--- src/rtl/bus_timer_pkg.sv ---
// bus_timer_pkg: constants shared by the bus_timer slice.
//   Register offsets (word index, addr[3:2]), CTRL bit positions,
//   MODE encodings, FSM state type and the default register-window base.
package bus_timer_pkg;

    localparam logic [31:0] DEFAULT_BASE_ADDR = 32'h0000_7F00;

    localparam logic [1:0] OFF_CTRL   = 2'd0;
    localparam logic [1:0] OFF_PRESET = 2'd1;
    localparam logic [1:0] OFF_COUNT  = 2'd2;
    localparam logic [1:0] OFF_RSVD   = 2'd3;

    localparam int unsigned CTRL_EN  = 0;
    localparam int unsigned CTRL_IM  = 3;
    localparam int unsigned CTRL_W   = 4;

    localparam logic [1:0] MODE_ONESHOT = 2'd0;
    localparam logic [1:0] MODE_RELOAD  = 2'd1;

    typedef enum logic [1:0] {
        ST_IDLE = 2'd0,
        ST_LOAD = 2'd1,
        ST_CNT  = 2'd2,
        ST_INT  = 2'd3
    } state_e;

    // MODE 2/3 fall back to one-shot, so only the exact reload code reloads.
    function automatic logic is_reload(input logic [CTRL_W-1:0] ctrl);
        return ctrl[2:1] == MODE_RELOAD;
    endfunction

endpackage

--- src/rtl/bus_timer_bytemerge.sv ---
// bus_timer_bytemerge: per-byte write merge.
//   old_i    : current register value
//   new_i    : lane-aligned write data
//   byteen_i : byte lane enables
//   merged_o : old_i with each enabled lane replaced from new_i
module bus_timer_bytemerge (
    input  logic [31:0] old_i,
    input  logic [31:0] new_i,
    input  logic [3:0]  byteen_i,
    output logic [31:0] merged_o
);

    always_comb begin
        merged_o = old_i;
        for (int unsigned i = 0; i < 4; i++) begin
            if (byteen_i[i]) begin
                merged_o[8*i +: 8] = new_i[8*i +: 8];
            end
        end
    end

endmodule

--- src/rtl/bus_timer.sv ---
// bus_timer: memory-mapped down-counting timer on the CPU data bus.
//   clk, reset : clock, synchronous active-high reset
//   addr       : byte address; window selected by addr[31:4]
//   wdata      : lane-aligned write data
//   byteen     : byte enables; any set bit while sel is a write
//   rdata      : combinational read data (0 when not selected)
//   sel        : address falls in the 16-byte window at BASE_ADDR
//   irq        : interrupt request (expiry flag gated by CTRL.IM)
// Optional feature macro BUS_TIMER_PRESCALE_EN turns offset 3 into a
// 16-bit PRESCALE register that slows COUNT decrements.
module bus_timer
    import bus_timer_pkg::*;
#(
    parameter logic [31:0] BASE_ADDR = DEFAULT_BASE_ADDR
) (
    input  logic        clk,
    input  logic        reset,
    input  logic [31:0] addr,
    input  logic [31:0] wdata,
    input  logic [3:0]  byteen,
    output logic [31:0] rdata,
    output logic        sel,
    output logic        irq
);

    state_e              state_q, state_d;
    logic [CTRL_W-1:0]   ctrl_q, ctrl_d;
    logic [31:0]         preset_q, preset_d;
    logic [31:0]         count_q, count_d;
    logic                irq_flag_q, irq_flag_d;
    logic [31:0]         ctrl_merged, preset_merged;
    logic [1:0]          off;
    logic                wr;
    logic                tick;

    assign sel = (addr[31:4] == BASE_ADDR[31:4]);
    assign off = addr[3:2];
    assign wr  = sel && (byteen != '0);
    assign irq = irq_flag_q && ctrl_q[CTRL_IM];

    bus_timer_bytemerge u_ctrl_merge (
        .old_i    ({{(32-CTRL_W){1'b0}}, ctrl_q}),
        .new_i    (wdata),
        .byteen_i (byteen),
        .merged_o (ctrl_merged)
    );

    bus_timer_bytemerge u_preset_merge (
        .old_i    (preset_q),
        .new_i    (wdata),
        .byteen_i (byteen),
        .merged_o (preset_merged)
    );

`ifdef BUS_TIMER_PRESCALE_EN
    logic [15:0] psc_q, psc_d;
    logic [15:0] pcnt_q, pcnt_d;
    logic [31:0] psc_merged;

    bus_timer_bytemerge u_psc_merge (
        .old_i    ({16'b0, psc_q}),
        .new_i    (wdata),
        .byteen_i (byteen),
        .merged_o (psc_merged)
    );

    // >= rather than == so a PRESCALE lowered mid-count cannot strand the
    // counter above it for a full 16-bit wrap.
    assign tick = (pcnt_q >= psc_q);

    logic unused_bits;
    assign unused_bits = ^{addr[1:0], ctrl_merged[31:CTRL_W], psc_merged[31:16]};
`else
    assign tick = 1'b1;

    logic unused_bits;
    assign unused_bits = ^{addr[1:0], ctrl_merged[31:CTRL_W]};
`endif

    always_comb begin
        state_d    = state_q;
        ctrl_d     = ctrl_q;
        preset_d   = preset_q;
        count_d    = count_q;
        irq_flag_d = irq_flag_q;
`ifdef BUS_TIMER_PRESCALE_EN
        psc_d      = psc_q;
        pcnt_d     = pcnt_q;
`endif

        case (state_q)
            ST_IDLE: begin
                if (ctrl_q[CTRL_EN]) state_d = ST_LOAD;
            end
            ST_LOAD: begin
                count_d = preset_q;
`ifdef BUS_TIMER_PRESCALE_EN
                pcnt_d  = '0;
`endif
                state_d = ST_CNT;
            end
            ST_CNT: begin
                if (!ctrl_q[CTRL_EN]) begin
                    state_d = ST_IDLE;
                end else if (tick) begin
`ifdef BUS_TIMER_PRESCALE_EN
                    pcnt_d = '0;
`endif
                    if (count_q > 32'd1) begin
                        count_d = count_q - 32'd1;
                    end else begin
                        // PRESET=0 lands here too, expiring like PRESET=1.
                        count_d    = '0;
                        irq_flag_d = 1'b1;
                        state_d    = ST_INT;
                    end
                end else begin
`ifdef BUS_TIMER_PRESCALE_EN
                    pcnt_d = pcnt_q + 16'd1;
`endif
                end
            end
            ST_INT: begin
                if (is_reload(ctrl_q)) begin
                    irq_flag_d = 1'b0;
                    state_d    = ST_LOAD;
                end else begin
                    ctrl_d[CTRL_EN] = 1'b0;
                    state_d         = ST_IDLE;
                end
            end
            default: state_d = ST_IDLE;
        endcase

        // CPU writes are applied after the FSM so they override its EN clear.
        if (wr) begin
            if (off == OFF_CTRL) begin
                ctrl_d     = ctrl_merged[CTRL_W-1:0];
                irq_flag_d = 1'b0;
            end
            if (off == OFF_PRESET) preset_d = preset_merged;
`ifdef BUS_TIMER_PRESCALE_EN
            if (off == OFF_RSVD) psc_d = psc_merged[15:0];
`endif
        end
    end

    always_ff @(posedge clk) begin
        if (reset) begin
            state_q    <= ST_IDLE;
            ctrl_q     <= '0;
            preset_q   <= '0;
            count_q    <= '0;
            irq_flag_q <= 1'b0;
`ifdef BUS_TIMER_PRESCALE_EN
            psc_q      <= '0;
            pcnt_q     <= '0;
`endif
        end else begin
            state_q    <= state_d;
            ctrl_q     <= ctrl_d;
            preset_q   <= preset_d;
            count_q    <= count_d;
            irq_flag_q <= irq_flag_d;
`ifdef BUS_TIMER_PRESCALE_EN
            psc_q      <= psc_d;
            pcnt_q     <= pcnt_d;
`endif
        end
    end

    always_comb begin
        rdata = '0;
        if (sel) begin
            case (off)
                OFF_CTRL:   rdata = {{(32-CTRL_W){1'b0}}, ctrl_q};
                OFF_PRESET: rdata = preset_q;
                OFF_COUNT:  rdata = count_q;
`ifdef BUS_TIMER_PRESCALE_EN
                default:    rdata = {16'b0, psc_q};
`else
                default:    rdata = '0;
`endif
            endcase
        end
    end

endmodule

--- config.mk ---
export PLATFORM = ihp-sg13g2
export DESIGN_NAME = bus_timer
export DESIGN_NICKNAME = d
export VERILOG_FILES = /design/src/rtl/bus_timer_pkg.sv /design/src/rtl/bus_timer_bytemerge.sv /design/src/rtl/bus_timer.sv
export SDC_FILE = /design/constraint.sdc
export NUM_CORES = 1
export LEC_CHECK = 0
export BUFFER_PORTS_ARGS = -buffer_cell sg13g2_buf_2
export CAP_MARGIN = 20
export CORE_MARGIN = 20
export CORE_UTILIZATION = 49
export CTS_CLUSTER_DIAMETER = 150
export DETAILED_ROUTE_END_ITERATION = 6
export GPL_TIMING_DRIVEN = 0
export PLACE_DENSITY = 0.72
export SYNTH_ARGS = -nofsm -noshare
export SYNTH_HDL_FRONTEND = slang
export SYNTH_SLANG_ARGS = --single-unit
--- constraint.sdc ---
create_clock -name clk -period 1.71 [get_ports clk]
set_input_delay 0.0855 -clock clk [delete_from_list [all_inputs] [get_ports clk]]
set_output_delay 0.0855 -clock clk [all_outputs]
set_load 0.005 [all_outputs]
==> results of run 1 <==
==> Yosys cell counts (2+ instances only) <==
library cell,count
mux2_1,48
nand2b_1,5
and2_1,10
nand2_1,24
buf_4,11
nand2_2,2
dfrbpq_1,71
nor3_1,22
or3_1,5
or2_1,5
nor4_1,23
nand3_1,22
nand3b_1,2
nor4_2,4
buf_2,16
a21o_1,9
nand4_1,12
nor2b_1,71
a22oi_1,51
a21oi_1,30
buf_8,12
buf_1,29
nor2_1,53
and3_1,5
o21ai_1,33
or4_1,6
inv_1,16
a221oi_1,11
==> through the flow <==
step	instances	TNS (ps)	power [mW]	setup WS (ps)	instance area, um2
6_report	879	0	3.679	76.66	11950
5_1_grt	879	0	3.786	18.40	11950
2_1_floorplan	686	0	2.345	418.3	9778
4_1_cts	866	0	3.678	0.5578	11710
3_3_place_gp	785	0	2.414	216.8	10680
3_5_place_dp	824	-1988	2.428	-121.8	10960
==> final cells by class <==
class	count	area, um2	share of cell area [%]
Buffer	69	845.5	7.076
Clock buffer	17	391.9	3.280
Clock inverter	9	48.99	0.4100
Inverter	17	94.35	0.7896
Multi-Input combinational cell	458	4915	41.13
Sequential cell	71	3478	29.11
Tie cell	71	515.3	4.312
Timing Repair Buffer	167	1660	13.89
==> how the worst max path moves through the flow <==
| stage | depth (start not counted) | slack [ps] | endpoint |
|---|---|---|---|
| 2_1_floorplan | 8 | 420 | count_q[22] |
| 3_3_place_gp | 9 | 220 | irq_flag_q |
| 3_5_place_dp | 11 | -120 | irq_flag_q |
| 4_1_cts | 12 | 0.6 | count_q[5] |
| 5_1_grt | 11 | 20 | state_q[0] |
| 6_report | 12 | 80 | count_q[8] |
==> report_power, final <==
part           internal (mW)  total [mW]  switching [mW]
Combinational          0.103       0.203           0.100
Clock                  0.722        1.23           0.510
Sequential              2.24        2.24  0.000000000423
==> cells in the final DEF (no fill, tap or decap), types with 6 or more instances in the layout <==
cell type,n
nand3_1,22
dfrbpq_1,71
inv_1,25
buf_2,122
nor4_2,7
buf_4,15
nor3_1,18
dlygate4sd3_1,26
tiehi,71
a22oi_1,51
o21ai_1,33
nand4_1,12
nand2_1,23
buf_1,61
nor4_1,20
buf_8,28
a21o_1,9
a21oi_1,30
and2_1,10
mux2_1,48
nor2_1,52
a221oi_1,11
or4_1,6
nor2b_1,71
==> what timing repair did <==
item | 4_1_cts | 5_1_grt
setup buffers | 0 | 3
endpoints found under the setup margin | 24 | 23
hold buffers | 16 | 10
endpoints found under the hold margin | 16 | 10
resized for setup | 9 | 12
pin swaps | 2 | 5
==> cell families (layout without fill, tap and decap cells) <==
logic type	after synthesis	after routing
mux	48	48
xor+xnor	2	2
buf+inv	86	279
other cells	1	71
simple gates	274	274
compound gates	134	134
flops	71	71
==> flip-flops by register name, indices dropped and copies added (netlist names) <==
signal,cells
count_q,32
preset_q,32
ctrl_q,4
state_q,2
irq_flag_q,1
==> routing by layer <==
metal   global-route usage [%]  routed length [um]
Metal4                  0.7966                1993
Metal2                   26.93               12140
Metal3                   18.08               11660
Metal5                       0                  86
==> worst max-delay path, cell delays in order (launching register included) <==
cell      delay (ps)
dfrbpq_1         190
buf_8             80
buf_2            110
or3_1            160
buf_2            100
or4_1            170
buf_4            110
or3_1            150
buf_8            100
buf_16            80
buf_4            100
a22oi_1          100
o21ai_1           60
==> impl_results.md, run 1 <==
- Outcome: finished, violations left
- Failing checks: fanout limit
- Synthesized cell area: 0.009270 mm2
- Root Driver: buf_4
- Crit share post-route: 95.52%
- Main combinational cell family by area after synthesis: simple AND/OR/NAND/NOR gates
- Worst path arrival time: 1860 ps
- WS Path Type: reg2reg
- CTS tree: done
- WHS Endpoint: preset_q[7]
- GRT Residual Overflow: 0
- Antenna violations before repair: 0
- Tap cells: 0
- Hold violation count in the final report: 0
- Global-route wire length before repair: 39040 um
- Max Cap Viol: 0
- Mux contribution to synthesized area: 9.397%
- Cells after Synth: 616
- Htree depth: 4
- Fmax: 612.2 MHz
- Reg2Reg Depth: 12
- DR vias: 5532
- Post-synth top area cell: dfrbpq_1
- Hold Slack: 15.18 ps
- Main synth FF type: dfrbpq_1
- Pleak: 463.9 nW
- YS warnings: 1
- Layout Nets: 942
- Post-DP HPWL: 20440 um
- Period minus WS final: 1633 ps
- Area contributors post-synth: dfrbpq_1 38%, mux2_1 9.4%, nor2b_1 6.9%
- Reg-to-reg endpoint: count_q[8]
- PortBufs: 99
- PwrDens: 307.9 mW/mm2
- Compound-Gate Fraction of Synth Area: 15.09%
- CP Launch Point: count_q[8]
- Antenna viol nets, final: 0
- Largest net degree at the start of global routing: 17
- Initial Util: 51.04%
- Drt wl/cell: 29.44 um
- Worst EP required: 1930 ps
- Yosys cell types: 36
- P&R area growth vs syn: 28.91%
- Syn avg cell area: 15.05 um2
- DRC: 0
- Number of core rows: 35
- Fraction of layout cells with a size suffix above 1: 21.05%
- Worst-path fanout max: 8
- Max-slew violation count: 0
- Top cell type's share of synthesized area: 37.53%
- Max Clock Skew: 7.848 ps
- Pre-Repair DR Iteration Count: 7
- Vias per cell: 6.294
- Clock sink count: 71
- N_diodes: 0
- Critical Path Sink Type: flip-flop
- Initial drt markers: 468
- Peak supply drop: 0.006124 V
- Seq/Total Area, Yosys: 37.53%
- Simple-gate share of the synthesized area: 27.47%
- Die width: 177.5 um
- Worst-Margin Slew: 415.5 ps
- CTS max path bufs: 2
- R2r startpoint: count_q[8]
- Number of global-route vias before repair: 5438
- Core Util, Final: 65.79%
- Worst min path class: in2reg
- Post-synthesis sequential element count: 71
- Min-Delay Startpoint: wdata[7]
- Die Ht: 177.5 um
- Clock Latency Late Sink: 340 ps
- Fillers: 943
- Worst-path clk slew: 40 ps
- RSZ-0062 raised after global routing: false
- Top-level port count: 104
- Xor/xnor share of the synthesized area: 0.3132%
- Slew margin rel.: 83.43%
- Hold Path Cell Cnt: 3
- Placer Congestion: 0.6155
- Core ar.: 0.01816 mm2
- Die area: 0.03152 mm2
- All-Layer GR Usage: 11.18%
- R2r setup slk: 80 ps
- Final WL: 25880 um
- Max-fanout violation count: 1
- Worst Setup Start Kind: flip-flop
- CTS buffer count: 17
- Final setup viols: 0
Power figures use the tool's default switching activity.
==> inputs of run 2 (changes only) <==
--- a/config.mk
+++ b/config.mk
@@ -7,12 +7,14 @@
 export LEC_CHECK = 0
 export BUFFER_PORTS_ARGS = -buffer_cell sg13g2_buf_2
 export CAP_MARGIN = 20
+export CORE_ASPECT_RATIO = 0.7
 export CORE_MARGIN = 20
 export CORE_UTILIZATION = 49
 export CTS_CLUSTER_DIAMETER = 150
 export DETAILED_ROUTE_END_ITERATION = 6
 export GPL_TIMING_DRIVEN = 0
 export PLACE_DENSITY = 0.72
+export SETUP_SLACK_MARGIN = 0.15
 export SYNTH_ARGS = -nofsm -noshare
 export SYNTH_HDL_FRONTEND = slang
 export SYNTH_SLANG_ARGS = --single-unit
==> run 2 against run 1 <==
Against the previous run: largest cell class unchanged; cell area is 3.8% higher; the flow still finishes with violations (fanout limit); fmax is 3.2% higher; sequential share of layout area is 1.0 points lower; die area is 0.56% higher; critical endpoint unchanged; hold slack better by 26 ps; via count is 1.5% higher; largest power group unchanged; count of clock-buffer cells in the layout stayed put.
==> impl_results.md, run 2 (synthesis results as in run 1) <==
- Outcome: finished, violations left (unchanged)
- Failing checks: fanout limit (unchanged)
- Die Ht: 155.1 um (was 177.5 um)
- Final WL: 27570 um (was 25880 um)
- Max-fanout violation count: 1 (unchanged)
- Sw frac: 15.71% (was 16.58%)
- DR vias: 5616 (was 5532)
- Max Cap Viol: 0 (unchanged)
- Largest net degree at the start of global routing: 17 (unchanged)
- All-Layer GR Usage: 11.65% (was 11.18%)
- Number of core rows: 29 (was 35)
- PortBufs: 99 (unchanged)
- Reg area: 0.003484 mm2 (was 0.003478 mm2)
- Worst Setup Start Kind: flip-flop (unchanged)
- CTS tree: done (unchanged)
- DRC: 0 (unchanged)
- Internal power: 3.742 mW (was 3.068 mW)
- Max-slew violation count: 0 (unchanged)
- Fillers: 879 (was 943)
- Worst-path fanout max: 6 (was 8)
- Antenna violations before repair: 0 (unchanged)
- P&R area growth vs syn: 33.84% (was 28.91%)
- Total negative setup slack: 0 ps (unchanged)
- CTS max path bufs: 2 (unchanged)
- Slew margin rel.: 84.53% (was 83.43%)
- Initial Util: 51.51% (was 51.04%)
- Post-DP HPWL: 21500 um (was 20440 um)
- Period minus WS final: 1582 ps (was 1633 ps)
- Final setup margin: 127.7 ps (was 76.66 ps)
- Core ar.: 0.01800 mm2 (was 0.01816 mm2)
- Root Driver: buf_8 (was buf_4)
- Crit share post-route: 92.53% (was 95.52%)
- Commonest non-fill, non-tap cells in the layout: 137 x buf_2, 71 x tiehi, 70 x nor2b_1 (was 122 x buf_2, 71 x nor2b_1, 71 x dfrbpq_1, 71 x tiehi, 61 x buf_1)
- Placer Congestion: 0.5333 (was 0.6155)
- Pre-Repair DR Iteration Count: 4 (was 7)
- Switching pwr: 0.6973 mW (was 0.6100 mW)
- Clock Latency Late Sink: 300 ps (was 340 ps)
- Drt wl/cell: 31.26 um (was 29.44 um)
- GRT Residual Overflow: 0 (unchanged)
- Seq pwr share: 50.7% (was 61.0%)
- WS Path Type: reg2reg (unchanged)
- Worst-Margin Slew: 388.0 ps (was 415.5 ps)
- Layout Nets: 945 (was 942)
- Vias per cell: 6.367 (was 6.294)
- Most common cell after layout, fill and taps aside: buf_2 (unchanged)
- Hold violation count in the final report: 0 (unchanged)
- N_diodes: 0 (unchanged)
- Final setup viols: 0 (unchanged)
- Tap cells: 0 (unchanged)
- Initial drt markers: 454 (was 468)
- Top-level port count: 104 (unchanged)
- Worst-path clk slew: 30 ps (was 40 ps)
- Clock sink count: 71 (unchanged)
- Logic pwr share: 4.0% (was 5.5%)
- Critical Path Sink Type: flip-flop (unchanged)
- Die width: 204.4 um (was 177.5 um)
- Clock power share: 45.3% (was 33.5%)
- Antenna viol nets, final: 0 (unchanged)
- Die area: 0.03170 mm2 (was 0.03152 mm2)
- PwrDens: 357.8 mW/mm2 (was 307.9 mW/mm2)
- Multi-input logic area: 0.004966 mm2 (was 0.004915 mm2)
- Dpl ws: -205.6 ps (was -121.8 ps)
- Pleak: 442.2 nW (was 463.9 nW)
- Max Clock Skew: 15.95 ps (was 7.848 ps)
- Fraction of layout cells with a size suffix above 1: 24.49% (was 21.05%)
- CTS buffer count: 17 (unchanged)
- Peak supply drop: 0.01099 V (was 0.006124 V)
- Biggest registers after layout: count_q x32, preset_q x32, ctrl_q x4 (unchanged)
- Worst path arrival time: 1740 ps (was 1860 ps)
- RSZ-0062 raised after global routing: true (was false)
- Htree depth: 4 (unchanged)
- Worst EP required: 1870 ps (was 1930 ps)
- Fmax: 632.0 MHz (was 612.2 MHz)
- Worst min path class: in2reg (unchanged)
- Global-route wire length before repair: 41330 um (was 39040 um)
- Number of global-route vias before repair: 5689 (was 5438)
==> run 2: cell count changes in the layout (fill, tap and decap cells not counted), sizes merged <==
cell / delta
buf: +26
dlygate4sd3: -23
==> run 2: path summary, 6_finish.rpt <==
| check | start | slack [ps] | endpoint | cells after the start |
|---|---|---|---|---|
| hold reg to reg | irq_flag_q | 300 | irq_flag_q | 2 |
| setup reg to reg | count_q[8] | 130 | count_q[8] | 12 |
| hold / removal | wdata[28] | 40 | preset_q[28] | 3 |
| setup / recovery | count_q[8] | 130 | count_q[8] | 12 |
==> run 2: worst max-delay path, cell delays in order, from the launching register on <==
cell      delay [ps]
dfrbpq_2         190
buf_8             80
buf_16            70
or3_1            140
buf_2             90
or4_1            180
buf_8            100
or3_1            140
buf_8             90
buf_16            70
buf_16            70
a22oi_1          140
o21ai_1          100
==> run 2: what timing repair did <==
item                       in CTS  in global routing
setup buffers                  20                  9
pin swaps                      10                 14
hold buffers                    3                  0
hold endpoints to repair        3                  0
setup endpoints to repair      46                 79
gates resized for setup        40                 20
gates cloned                    0                  0
==> run 2: per-stage QoR <==
stage | cell area, um2 | total power, mW | cells | utilization [%] | hold WS (ps)
final | 12410 | 4.439 | 882 | 68.95 | 40.96
after global routing | 12410 | 4.545 | 882 | 68.95 | 11.26
after CTS | 12280 | 4.448 | 873 | 68.23 | 24.27
after detailed placement | 10960 | 2.430 | 824 | 60.90 | 277.8
after global placement | 10680 | 2.415 | 785 | 59.33 | 276.2
after floorplan | 9778 | 2.345 | 686 | - | 194.8
==> run 2: layout make-up <==
cell class,instances,share of cell area [%]
buffer,69,7.078
tie,71,4.153
clock buffer,17,6.040
inverter,17,0.7605
sequential,71,28.08
multi-input combinational,458,40.03
timing repair buffer,170,13.47
clock inverter,9,0.3949
==> run 2: power groups by stage <==
stage	combinational [mW]	sequential, mW	clock [mW]
6_report	0.178	2.25	2.01
4_1_cts	0.171	2.25	2.03
3_5_place_dp	0.162	2.27	0
5_1_grt	0.194	2.25	2.10
3_3_place_gp	0.147	2.27	0
2_1_floorplan	0.0764	2.27	0
==> run 2: per-layer routing <==
| metal | track usage [%] | routed length [um] | up-vias |
|---|---|---|---|
| Metal3 | 19.95 | 12720 | 284 |
| Metal5 | 0.3286 | 342 | - |
| Metal4 | 0.5520 | 1601 | 26 |
| Metal2 | 26.51 | 12900 | 2601 |
| Metal1 | - | - | 2705 |
==> inputs of run 3 (changes only) <==
--- a/config.mk
+++ b/config.mk
@@ -17,4 +17,5 @@
 export SETUP_SLACK_MARGIN = 0.15
 export SYNTH_ARGS = -nofsm -noshare
 export SYNTH_HDL_FRONTEND = slang
+export SYNTH_HIERARCHICAL = 1
 export SYNTH_SLANG_ARGS = --single-unit
==> constraint.sdc (replaced) <==
create_clock -name clk -period 1.71 [get_ports clk]
set_input_delay 0.171 -clock clk [delete_from_list [all_inputs] [get_ports clk]]
set_output_delay 0.171 -clock clk [all_outputs]
set_load 0.005 [all_outputs]
==> run 3 against run 2 <==
Against the previous run: the run still ends with fanout limit unresolved; via count down 4.4%; global-route usage down 0.76 points; first-iteration DRC count down 4.2%; fmax down 2.5%; core utilization down 0.94 points; critical path type unchanged; critical endpoint is now count_q[2]; largest power group unchanged.
==> impl_results.md, run 3 <==
- Max stage delay cell, worst path: dfrbpq_1 (was dfrbpq_2)
- Final WL: 25330 um (was 27570 um)
- Fmax: 616.5 MHz (was 632.0 MHz)
- Fin cells: 856 (was 882)
- Clock sink count: 71 (unchanged)
- Antenna violations before repair: 0 (unchanged)
- Final setup margin: 87.87 ps (was 127.7 ps)
- Number of global-route vias before repair: 5231 (was 5689)
- Period minus WS final: 1622 ps (was 1582 ps)
- Vias per cell: 6.273 (was 6.367)
- Worst Setup Start Kind: flip-flop (unchanged)
- Failing checks: fanout limit (unchanged)
- All-Layer GR Usage: 10.89% (was 11.65%)
- WS Path Type: reg2reg (unchanged)
- Hold violation count in the final report: 0 (unchanged)
- Drt wl/cell: 29.59 um (was 31.26 um)
- Placed cell count: 804 (was 824)
- WHS Endpoint: preset_q[29] (was preset_q[28])
- Synthesized cell area: 0.008952 mm2 (was 0.009270 mm2)
- Cells after Synth: 595 (was 616)
- Root Driver: buf_8 (unchanged)
- CTS buffer count: 17 (unchanged)
- Fraction of layout cells with a size suffix above 1: 23.25% (was 24.49%)
- Die Ht: 153.1 um (was 155.1 um)
- Peak supply drop: 0.008022 V (was 0.01099 V)
- Crit share post-route: 94.86% (was 92.53%)
- Worst-path fanout max: 8 (was 6)
- YS warnings: 5 (was 1)
- CTS tree: done (unchanged)
- Initial drt markers: 435 (was 454)
- Tap cells: 0 (unchanged)
- CTS max path bufs: 2 (unchanged)
- Placer Congestion: 0.6271 (was 0.5333)
- Max Clock Skew: 17.61 ps (was 15.95 ps)
- Dpl ws: -584.5 ps (was -205.6 ps)
- Pleak: 434.6 nW (was 442.2 nW)
- CP Launch Point: count_q[8] (unchanged)
- Syn avg cell area: 15.05 um2 (about the same)
- Biggest registers after layout: count_q x32, preset_q x32, ctrl_q x4 (unchanged)
- Final setup viols: 0 (unchanged)
- Hold Path Cell Cnt: 4 (was 3)
- Layout Nets: 919 (was 945)
- Post-DP HPWL: 19320 um (was 21500 um)
- Antenna viol nets, final: 0 (unchanged)
- Core ar.: 0.01768 mm2 (was 0.01800 mm2)
- Total negative setup slack: 0 ps (unchanged)
- Initial Util: 50.64% (was 51.51%)
- R2r setup slk: 90 ps (was 130 ps)
- Htree depth: 4 (unchanged)
- Worst path arrival time: 1800 ps (was 1740 ps)
- Global-route wire length before repair: 37580 um (was 41330 um)
- N_diodes: 0 (unchanged)
- Top-level port count: 104 (unchanged)
- Clock Latency Late Sink: 310 ps (was 300 ps)
- Die area: 0.03086 mm2 (was 0.03170 mm2)
- Pre-Repair DR Iteration Count: 4 (unchanged)
- Reg2Reg Depth: 14 (was 12)
- Min-Delay Startpoint: wdata[29] (was wdata[28])
- Die width: 201.6 um (was 204.4 um)
- Slew margin rel.: 88.11% (was 84.53%)
- Commonest non-fill, non-tap cells in the layout: 124 x buf_2, 71 x tiehi, 67 x dfrbpq_1 (was 137 x buf_2, 71 x tiehi, 70 x nor2b_1)
- Worst-path clk slew: 30 ps (about the same)
- Outcome: finished, violations left (unchanged)
- CP top delay family: buffers and inverters (unchanged)
- Buf/Inv on CP: 8 (was 7)
- Worst min path class: in2reg (unchanged)
- Worst-Margin Slew: 298.0 ps (was 388.0 ps)
- DRC: 0 (unchanged)
- CP dominant cell by count: buf_8
- Reg-to-reg endpoint: count_q[2] (was count_q[8])
- PwrDens: 373.8 mW/mm2 (was 357.8 mW/mm2)
- Max-fanout violation count: 1 (unchanged)
- Most common cell after layout, fill and taps aside: buf_2 (unchanged)
- Worst EP required: 1880 ps (was 1870 ps)
- R2r startpoint: count_q[8] (unchanged)
- Max-slew violation count: 0 (unchanged)
- Worst path cell trace: buf_8 > nor4_2 > nand3_1 > buf_2 > buf_8 > nor3_2 > buf_8 > nor2_2 > buf_8 > buf_16 > buf_16 > buf_16 > a22oi_1 > nor2_1 (was buf_8 > buf_16 > or3_1 > buf_2 > or4_1 > buf_8 > or3_1 > buf_8 > buf_16 > buf_16 > a22oi_1 > o21ai_1)
- GRT Residual Overflow: 0 (unchanged)
- P&R area growth vs syn: 34.29% (was 33.84%)
- Largest net degree at the start of global routing: 17 (unchanged)
- PortBufs: 99 (unchanged)
- RSZ-0062 raised after global routing: true (unchanged)
- DR vias: 5370 (was 5616)
- Critical Path Sink Type: flip-flop (unchanged)
- Crit-path max cell delay: 180 ps (was 190 ps)
- Number of core rows: 29 (unchanged)
- Max Cap Viol: 0 (unchanged)
run 3: power by group:
group	internal [mW]	switching, mW
registers	2.25	0.000000000500
clock network	1.42	0.622
logic	0.105	0.103
total	3.77	0.724
run 3: repair_timing:
item / 4_1_cts / 5_1_grt
pin swaps: 7 / 17
resized for setup: 40 / 40
endpoints found under the hold margin: 0 / 0
endpoints found under the setup margin: 79 / 78
hold buffers: 0 / 0
setup buffers: 5 / 21
run 3: final cells by class:
type | count | area, um2
Fill cell | 894 | 5657
Multi-Input combinational cell | 452 | 4761
Sequential cell | 71 | 3485
Timing Repair Buffer | 165 | 1620
Buffer | 55 | 754.8
Clock buffer | 17 | 749.3
Tie cell | 71 | 515.3
Inverter | 16 | 87.09
Clock inverter | 9 | 48.99
run 3: worst max path at each step:
stage                  endpoint  slack, ps  cells past startpoint
floorplan           count_q[14]        290                      9
global placement    count_q[10]       -120                      7
detailed placement  count_q[14]       -580                     14
CTS                 count_q[25]        150                     13
global route         count_q[2]         30                     14
finish               count_q[2]         90                     14
run 3: layer usage:
metal	global-route usage, %	wire length (um)	vias to the layer above
Metal1	-	-	2621
Metal2	23.39	11020	2474
Metal4	0.3402	1408	8
Metal3	20.08	12840	267
Metal5	0	52	-
run 3: tightest hold or removal path: cells and delay by family:
kind                   cells  cell delay (ps)
muxes                      1              110
and+or+nand+nor            1               30
buffers and inverters      1               60
AOI/OAI and AO/OA          1               50
run 3: stage by stage:
stage,hold WS (ps),util [%],total power [mW],area [um2]
after CTS,127.8,65.90,4.508,11650
after global routing,121.0,68.00,4.613,12020
after global placement,312.7,58.59,2.454,10360
final,145.0,68.00,4.494,12020
after detailed placement,320.5,60.23,2.467,10650
after floorplan,286.1,-,2.379,9460
